[config.mk]
export PLATFORM = ihp-sg13g2
export DESIGN_NAME = encoder8_3_arb
export DESIGN_NICKNAME = d
export VERILOG_FILES = /design/src/rtl/encoder8_3_arb.sv
export SDC_FILE = /design/constraint.sdc
export NUM_CORES = 1
export LEC_CHECK = 0
export BUFFER_PORTS_ARGS = -buffer_cell sg13g2_buf_2
export CORE_AREA = 35 35 98 101
export CTS_BUF_LIST = sg13g2_buf_16
export CTS_CLUSTER_DIAMETER = 60
export DETAILED_ROUTE_END_ITERATION = 8
export DIE_AREA = 0 0 133 136
export GPL_TIMING_DRIVEN = 0
export PLACE_DENSITY_LB_ADDON = 0.12
export SYNTH_ARGS = -nofsm -noshare
export SYNTH_HDL_FRONTEND = slang
export SYNTH_SLANG_ARGS = --single-unit
[constraint.sdc]
create_clock -name clk -period 1.58 [get_ports clk]
set_clock_uncertainty 0.2 [all_clocks]
set_input_delay 0.158 -clock clk [delete_from_list [all_inputs] [get_ports clk]]
set_output_delay 0.158 -clock clk [all_outputs]
set_load 0.01 [all_outputs]
[src/rtl/encoder8_3_arb.sv]
// encoder8_3_arb: 8-to-3 priority encoder with a sticky pending-request
// register and a valid/ack handshake. Requests are collected in pend,
// the winning index is presented on Y with V, and the pending bit is
// retired when the consumer acknowledges it. Every output is a flop.
module encoder8_3_arb #(
    parameter bit HIGH_FIRST = 1'b1
) (
    input  logic       clk,
    input  logic       rst,
    input  logic       E,
    input  logic [7:0] D,
    input  logic       ack,
    output logic [2:0] Y,
    output logic       V,
    output logic [7:0] pend,
    output logic       ovf
);

    typedef enum logic {
        IDLE  = 1'b0,
        VALID = 1'b1
    } state_t;

    state_t     r_state;
    logic [2:0] r_y;
    logic       r_v;
    logic [7:0] r_pend;
    logic       r_ovf;

    logic [7:0] w_clr;
    logic [7:0] w_pendNext;
    logic       w_ovfNext;
    logic [2:0] w_prioIdx;

    // Index of the winning pending bit; the later loop hit wins, so the
    // scan direction decides whether the highest or lowest index is chosen.
    function automatic logic [2:0] prioIndex(input logic [7:0] p);
        logic [2:0] idx;
        idx = 3'd0;
        if (HIGH_FIRST) begin
            for (int i = 0; i < 8; i++) begin
                if (p[i]) idx = 3'(i);
            end
        end else begin
            for (int i = 7; i >= 0; i--) begin
                if (p[i]) idx = 3'(i);
            end
        end
        return idx;
    endfunction

    // Clear mask, next pending value and overflow detect; a same-cycle set
    // from D is OR-ed in after the clear so a re-posted request survives.
    always_comb begin
        w_clr = 8'h00;
        if (r_v && ack) begin
            w_clr = 8'h01 << r_y;
        end
        w_pendNext = (r_pend & ~w_clr) | D;
        w_ovfNext  = |(D & r_pend & ~w_clr);
        w_prioIdx  = prioIndex(r_pend);
    end

    // Pending register and the one-cycle overflow pulse.
    always_ff @(posedge clk or posedge rst) begin
        if (rst) begin
            r_pend <= 8'h00;
            r_ovf  <= 1'b0;
        end else begin
            r_pend <= w_pendNext;
            r_ovf  <= w_ovfNext;
        end
    end

    // Grant FSM: issue from the registered pend in IDLE, hold the code in
    // VALID until acknowledged; Y keeps its last value while idle.
    always_ff @(posedge clk or posedge rst) begin
        if (rst) begin
            r_state <= IDLE;
            r_y     <= 3'd0;
            r_v     <= 1'b0;
        end else begin
            case (r_state)
                IDLE: begin
                    if (E && (r_pend != 8'h00)) begin
                        r_y     <= w_prioIdx;
                        r_v     <= 1'b1;
                        r_state <= VALID;
                    end else begin
                        r_v <= 1'b0;
                    end
                end
                VALID: begin
                    if (ack) begin
                        r_v     <= 1'b0;
                        r_state <= IDLE;
                    end
                end
                default: begin
                    r_v     <= 1'b0;
                    r_state <= IDLE;
                end
            endcase
        end
    end

    assign Y    = r_y;
    assign V    = r_v;
    assign pend = r_pend;
    assign ovf  = r_ovf;

endmodule

=== Yosys cells after proc, flatten, opt, wreduce, memory -nomap -nowiden ===
Cells that the tools add are included.

* Flip-flop bits (word level): 14
* Input port bits: 12
* Word-level logic and storage cells: 31

* Reductions and logical operators: 5
* Muxes and demuxes: 13
* Equal/unequal tests: 1
* Shift-type cells: 1
* Bitwise operators: 6

{| class="wikitable"
|+ Operators by type and width
! kind !! count
|-
| bitwise AND 8 bit || 3
|-
| 2-to-1 mux 3 bit || 6
|-
| 2-to-1 mux 8 bit || 1
|-
| NOT 8 bit || 1
|-
| bitwise OR 8 bit || 1
|-
| nonzero test 8 bit || 1
|-
| OR reduction 8 bit || 1
|-
| left shift 1 x 3 -> 8 bit, first input constant || 1
|-
| 2-to-1 mux 1 bit || 4
|-
| case mux 1 bit (2 select lines) || 2
|-
| logical AND 1 bit || 2
|-
| inequality test 2 bit, second input constant || 1
|-
| AND reduction 2 bit || 1
|-
| NOT 1 bit || 1
|}

=== Longest topological paths before layout ===
Gate-level depths: netlist (run 1).

* Depth after elaboration: 7
* Gate-level depth with buffers: 5
* Gate-level depth less buffers: 4

=== Least setup slack after synthesis (run 1) ===
No wires, ideal clock.

* Path type: register to register
* From: register r_v, in the netlist V
* To: register r_ovf, in the netlist ovf
* Buffers on the path: 1
* Library setup time: 124 ps
* Stages on the path, launching flop included: 6
* Slack: 461 ps
* Arrival: 795 ps
* Cells stage by stage: dfrbpq_1 -> nand3_1 -> buf_1 -> o21ai_1 -> nand4_1 -> or4_1

* Longest elaborated chain between the ends: 5

{| class="wikitable"
|+ Ends and longest elaborated chain
! element !! line !! source
|-
| from (decl) || 26 || <nowiki>logic r_v;</nowiki>
|-
| from (signal assigned) || 81 || <nowiki>r_v <= 1'b0;</nowiki>
|-
| from (signal assigned) || 87 || <nowiki>r_v <= 1'b1;</nowiki>
|-
| from (signal assigned) || 90 || <nowiki>r_v <= 1'b0;</nowiki>
|-
| logical AND 1 bit || 56 || <nowiki>if (r_v && ack) begin</nowiki>
|-
| 2-to-1 mux 8 bit || 56 ||
|-
| NOT 8 bit || 60 || <nowiki>w_ovfNext = |(D & r_pend & ~w_clr);</nowiki>
|-
| bitwise AND 8 bit || 60 ||
|-
| OR reduction 8 bit || 60 ||
|-
| named net w_ovfNext || 32 || <nowiki>logic w_ovfNext;</nowiki>
|-
| to (signal assigned) || 71 || <nowiki>r_ovf <= w_ovfNext;</nowiki>
|-
| to (decl) || 28 || <nowiki>logic r_ovf;</nowiki>
|}

The timed path passes the listed nets, and every way through them passes these cells.
A chain may end at the register's enable or synchronous reset.

=== Worst setup path in the final report (run 1) ===
* From: input port D[2]
* To: register r_ovf, in the netlist ovf

* Longest elaborated chain between the ends: 3

{| class="wikitable"
|+ Ends and longest elaborated chain
! element !! line !! source
|-
| from (decl) || 11 || <nowiki>input logic [7:0] D,</nowiki>
|-
| bitwise AND 8 bit (2 in a row) || 60 ||
|-
| OR reduction 8 bit || 60 ||
|-
| named net w_ovfNext || 32 ||
|}

The timed path passes the listed nets, and every way through them passes these cells.

==> metrics.md, run 1 <==
| Metric | Value |
|---|---|
| Synth Area per Inst | `16.19 sq um` |
| Die area | `between 0.015 and 0.02 sq mm` |
| HP Start | `D[4]` |
| Initial Util | `33.21%` |
| CTS resizes | `0` |
| Yosys reg bits | `14` |
| Reg2reg setup slack | `0.38 ns` |
| Die height | `136 um` |
| Net Count, Synth | `90` |
| CP max stage cell | `dlygate4sd3_1` |
| Outcome | `finished, final reports clean` |
| I/O pins | `25` |
| Post-synthesis sequential area ratio | `around 54%` |
| R2r worst-path depth | `4` |
| Worst-path clk slew | `0.02 ns` |
| Final Cycle Share | `77.44%` |
| Final hold viol count | `0` |
| Delay of the slowest critical-path stage | `0.36 ns` |
| Hpwl dp | `between 2000 and 3000 um` |
| Share of cells above drive strength 1 | `25.93%` |
| Largest net degree at the start of global routing | `9` |
| Yosys cell types | `20` |
| Tapcells inserted | `0` |
| Setup bufs post-CTS | `0` |
| RePlAce Congestion | `0.5166` |
| DP Worst Slack | `0.3590 ns` |
| Antenna cells | `0` |
| Total Routing Usage GR | `2.291%` |
| Nets | `~120` |
| Yosys warns | `1` |
| Grt total ovfl | `0` |
| Critical path required time | `~1.4 ns` |
| Total of max-cap violations | `0` |
| Mapped Cells | `78` |
| Vias/cell | `5.833` |
| Hold-critical path depth | `2` |
| Depth of the CTS H-tree | `1` |
| Sink Count | `14` |
| Top_reg_cell synth | `dfrbpq_1` |
| Util after Layout | `43.32%` |
| Max-fanout violation count | `0` |
| Relative slew slack | `89.10%` |
| CTS tree | `built` |
| Worst min path class | `in2reg` |
| Ranking of synthesized cells by area | `dfrbpq_1, o21ai_1, nand2b_1, and2_1, nor2_1` |
| Overall via count from detail_route | `630` |
| CP Class | `in2reg` |
| Final setup viols | `0` |
| Clk Latency, worst-skew pair | `~0.12 ns` |
| DR WL/cell | `28.02 um` |
| Sequential Area | `685.8 sq um` |
| TritonCTS buffer count | `3` |
| FMAX | `817.3 MHz` |
| Final Power | `0.9075 mW` |
| R2r startpoint | `V` |
| DR iter-0 viols | `28` |
| Root cell of the clock tree | `buf_16` |
| Synth cell count leaders | `o21ai_1, dfrbpq_1, nand2b_1, inv_1` |
| Hold Path End | `pend[4]` |
| First-pass GRT wire length | `4377 um` |
| Worst Path Arrival | `between 1 and 1.5 ns` |
| Fillers | `250` |
| Final ANT Viol Nets | `0` |
| Post-Syn Area | `0.001263 sq mm` |
| CP cell instances | `dlygate4sd3_1 -> buf_2 -> and2_1 -> o21ai_1 -> nand4_1 -> or4_1` |
| Die span in x | `133 um` |
| Rows | `16` |
| IO buf count | `24` |
| CP startpoint kind | `input pin` |
| Synth top area share | `54.31%` |
| Routed wire length | `3026 um` |
| Core ar. | `~0.0038 sq mm` |
| Crit Path Max Fanout | `2` |
| Worst-margin pin slew | `0.2732 ns` |
| Cell taking the most area after synthesis | `dfrbpq_1` |
| CTS max path bufs | `2` |
| Pwr/cell area | `about 550 mW/mm^2` |
| Setup ws final | `0.3564 ns` |
| CP endpoint kind | `register` |
| Initial antenna violation count | `0` |
| Worst vdd ir | `0.001213 V` |
| RSZ-0062 raised after global routing | `false` |
| Drt drc | `0` |
| Count leader, synth | `o21ai_1` |
| Max-slew violation count | `0` |
| RR Endpoint | `ovf` |
| Final TNS setup | `0 ns` |
| P&R area growth vs syn | `30.46%` |
| DR pass1 iterations | `3` |
| Multi-input logic area | `537.1 sq um` |
| Vias in the first global route | `650` |
| Final min period | `1.224 ns` |
| Leak | `142.4 nW` |
-- per-layer routing --
metal / wire (um) / global-route usage, %
Metal2: 1483 / 5.096
Metal3: 1530 / 4.163
Metal4: 12 / 0
Metal5: 0 / 0
-- sequential cells by signal, indices dropped and copies added, names as in the netlist --
register	cells
Y	3
ovf	1
V	1
r_state	1
pend	8
-- placed cells by master, fill, tap and decap left out, drive strengths merged, types with 2 or more instances in the layout --
| master | n |
|---|---|
| dfrbpq | 14 |
| nand2 | 4 |
| a21oi | 4 |
| nand3b | 2 |
| nor2 | 5 |
| nor4 | 2 |
| o21ai | 15 |
| buf | 30 |
| inv | 6 |
| nand2b | 12 |
| and2 | 5 |
-- worst max-delay path by stage --
stage                     start  end  slack (ns)  cells after the start
after floorplan               V  ovf        0.46                      5
after global placement      ack  ovf        0.36                      6
after detailed placement    ack  ovf        0.36                      6
after CTS                  D[2]  ovf        0.35                      6
after global routing          V  ovf        0.25                      4
final                      D[2]  ovf        0.36                      6
-- critical path, delay by kind of cell --
family                 cells  cell delay [ns]
AND/OR/NAND/NOR            3             0.39
buffers and inverters      2             0.44
AO/OA/AOI/OAI              1             0.04
-- stage by stage --
step / std cells / hold slack (ns) / area, sq um
after floorplan: 78 / 0.05475 / 1263
after global placement: 102 / 0.1002 / 1481
after detailed placement: 104 / 0.1055 / 1495
after CTS: 108 / 0.002991 / 1647
after global routing: 108 / 0.01114 / 1647
final: 108 / 0.006695 / 1647
-- report_power, final --
group,internal (mW),switching [mW]
registers,0.457,0.0100
logic,0.0339,0.0338
clock network,0.276,0.0965
-- kinds of logic (layout without fill, tap and decap cells) --
group | Yosys count | after routing | synth area share [%]
DFF | 14 | 14 | 54.31
muxes | 1 | 1 | 1.437
and+or+nand+nor | 37 | 37 | 27.01
AOI/OAI and AO/OA | 19 | 19 | 14.08
buffers and inverters | 7 | 37 | 3.161
-- final cells by class --
class	count	area share (%)
Clock buffer	3	8.260
Buffer	1	0.4405
Inverter	6	1.982
Timing Repair Buffer	27	15.09
Sequential cell	14	41.63
Multi-Input combinational cell	57	32.60
-- what timing repair did --
| item | 4_1_cts | 5_1_grt |
|---|---|---|
| endpoints found under the setup margin | 0 | 0 |
| hold endpoints to repair | 1 | 0 |
| hold buffers | 1 | 0 |
No activity file was read; power rests on OpenSTA's default activity.
==> run 2: changes to the inputs <==
==> constraint.sdc (replaced) <==
create_clock -name clk -period 1.2 [get_ports clk]
set_clock_uncertainty 0.2 [all_clocks]
set_input_delay 0.12 -clock clk [delete_from_list [all_inputs] [get_ports clk]]
set_output_delay 0.12 -clock clk [all_outputs]
set_load 0.01 [all_outputs]
==> run 2 against run 1 <==
Global-route usage is essentially flat. Non-clock buffer count increased by 8. Sequential share of layout area down 3.3 points. Clock power increased by 32%. Largest power group unchanged. Wire length rose by 1.6%. Design area rose by 9.1%. Highest routed layer is now Metal3. Core utilization up 4.0 points. Sequential cell count did not move. Hold slack better by 0.012 ns.
==> metrics.md, run 2 (synthesis gave the netlist of run 1 again) <==
| Metric | Value |
|---|---|
| CP Class | `in2reg (unchanged)` |
| Most frequent cells in the layout | `buf_2, o21ai_1, dfrbpq_1 (unchanged)` |
| Rows | `16 (unchanged)` |
| Drt drc | `0 (unchanged)` |
| Worst vdd ir | `0.001416 V (was 0.001213 V)` |
| CP endpoint kind | `register (unchanged)` |
| Nets | `130 (was 122)` |
| DR WL/cell | `26.51 um (was 28.02 um)` |
| Sink Count | `14 (unchanged)` |
| Setup ws final | `0.05028 ns (was 0.3564 ns)` |
| Initial antenna violation count | `0 (unchanged)` |
| Final hold viol count | `0 (unchanged)` |
| Reg2reg setup slack | `0.09 ns (was 0.38 ns)` |
| CP bufs+invs | `2 (unchanged)` |
| Cell family with most CP delay | `buffers and inverters (unchanged)` |
| Commonest non-fill, non-tap cell in the layout | `buf_2 (unchanged)` |
| Routed wire length | `3075 um (was 3026 um)` |
| CP startpoint kind | `input pin (unchanged)` |
| Final Cycle Share | `95.81%` |
| Total Routing Usage GR | `2.319% (was 2.291%)` |
| Net switching power figure | `0.1867 mW (was 0.1403 mW)` |
| Final setup viols | `0 (unchanged)` |
| DR iter-0 viols | `26 (was 28)` |
| Depth of the CTS H-tree | `1 (unchanged)` |
| Highest metal used | `Metal3 (was Metal4)` |
| TritonCTS buffer count | `3 (unchanged)` |
| Overall via count from detail_route | `644 (was 630)` |
| IO buf count | `24 (unchanged)` |
| DP Worst Slack | `-0.01240 ns (was 0.3590 ns)` |
| DR pass1 iterations | `3 (unchanged)` |
| CP max stage cell | `dlygate4sd3_1 (unchanged)` |
| RSZ-0062 raised after global routing | `true (was false)` |
| Max reg flops | `8 (unchanged)` |
| Metal4 WL | `0 um (was 12 um)` |
| Vias in the first global route | `683 (was 650)` |
| Clock Power Share | `40.5% (was 41.1%)` |
| FMAX | `869.8 MHz` |
| First-pass GRT wire length | `4485 um (was 4377 um)` |
| CTS tree | `built (unchanged)` |
| Tapcells inserted | `0 (unchanged)` |
| R2r worst-path depth | `5 (was 4)` |
| Pwr/cell area | `674.2 mW/mm^2 (was 550.9 mW/mm^2)` |
| Final ANT Viol Nets | `0 (unchanged)` |
| Max-slew violation count | `0 (unchanged)` |
| Share of cells above drive strength 1 | `29.31% (was 25.93%)` |
| CTS max path bufs | `2 (unchanged)` |
| I/O pins | `25 (unchanged)` |
| Core ar. | `0.003803 sq mm (unchanged)` |
| Initial Util | `33.21% (unchanged)` |
| Hpwl dp | `2501 um (unchanged)` |
| CP Depth | `6 (unchanged)` |
| Vias/cell | `5.552 (was 5.833)` |
| P&R area growth vs syn | `42.39% (was 30.46%)` |
| Hold-critical path depth | `3 (was 2)` |
| Worst Path Arrival | `0.95 ns (was 1.02 ns)` |
| Power Internal | `1.025 mW (was 0.7671 mW)` |
| Worst-path clk slew | `0.02 ns (about the same)` |
| CP cell instances | `dlygate4sd3_1 -> buf_2 -> and2_1 -> o21ai_1 -> nand4_1 -> or4_1 (unchanged)` |
| Total of max-cap violations | `0 (unchanged)` |
| Metal3 WL | `1525 um (was 1530 um)` |
| Grt total ovfl | `0 (unchanged)` |
| Number of cells after detailed placement | `104 (unchanged)` |
| Antenna cells | `0 (unchanged)` |
| Leak | `136.7 nW (was 142.4 nW)` |
| Non-Filler Instances | `116 (was 108)` |
| Max-fanout violation count | `0 (unchanged)` |
| Final TNS setup | `0 ns (unchanged)` |
| Die span in x | `133 um (unchanged)` |
| Final Power | `1.212 mW (was 0.9075 mW)` |
| Critical path required time | `1.00 ns (was 1.38 ns)` |
| Metal2 WL | `1549 um (was 1483 um)` |
| Final min period | `between 1 and 1.5 ns` |
| Clk Latency, worst-skew pair | `0.12 ns (about the same)` |
| Delay of the slowest critical-path stage | `0.36 ns (about the same)` |
| Reg power frac | `50.9% (was 51.4%)` |
| Combinational power share | `8.7% (was 7.5%)` |
| RePlAce Congestion | `0.5166 (unchanged)` |
| Die height | `136 um (unchanged)` |
| Crit Path Max Fanout | `2 (unchanged)` |
| Die area | `0.01809 sq mm (unchanged)` |
| Outcome | `finished, final reports clean (unchanged)` |
| Relative slew slack | `90.05% (was 89.10%)` |
| Largest net degree at the start of global routing | `9 (unchanged)` |
| Root cell of the clock tree | `buf_16 (unchanged)` |
| Worst-margin pin slew | `0.2494 ns (was 0.2732 ns)` |
| Worst min path class | `in2reg (unchanged)` |
| Net Sw Frac | `15.40% (was 15.46%)` |
run 2: through the flow:
step	area, sq um	utilization (%)	hold slack [ns]
after floorplan	1263	-	0.01675
after global placement	1481	38.93	0.08598
after detailed placement	1495	39.31	0.09282
after CTS	1789	47.04	0.01185
after global routing	1798	47.28	0.03296
final	1798	47.28	0.01909
run 2: timing repair:
item / 4_1_cts / 5_1_grt
hold buffers: 8 / 0
gates resized for setup: 2 / 7
setup buffers: 1 / 0
endpoints found under the setup margin: 3 / 1
endpoints found under the hold margin: 8 / 0
pin swaps: 1 / 3
run 2: cell type report:
cell class	instances	area [sq um]
Inverter	6	32.66
Fill cell	236	2005
Buffer	1	14.52
Sequential cell	14	689.5
Clock buffer	3	136.1
Timing Repair Buffer	35	372.0
Multi-Input combinational cell	57	553.4
run 2: worst paths after layout:
path,endpoint,startpoint
min in group asynchronous,pend[1],rst
max in group asynchronous,Y[0],rst
min reg2reg,r_state,r_state
min,r_state,ack
max reg2reg,ovf,Y[2]
max,ovf,D[6]
run 2: power by group through the flow:
stage / combinational, mW / sequential (mW) / clock [mW]
4_1_cts: 0.106 / 0.615 / 0.498
3_3_place_gp: 0.0871 / 0.618 / 0
6_report: 0.105 / 0.616 / 0.491
2_1_floorplan: 0.0489 / 0.618 / 0
5_1_grt: 0.118 / 0.619 / 0.510
3_5_place_dp: 0.0885 / 0.619 / 0
run 2: layer usage:
layer   up-vias  global-route usage (%)
Metal1      353                       -
Metal2      291                   5.198
Metal3        0                   4.182
Metal4        0                       0
Metal5        -                       0
run 2: worst reg2reg max path, stage by stage (launching register included):
cell and delay [ns]:
dfrbpq_2 0.19, nand3b_1 0.10, buf_4 0.10, o21ai_1 0.09, nand4_1 0.13, or4_1 0.18
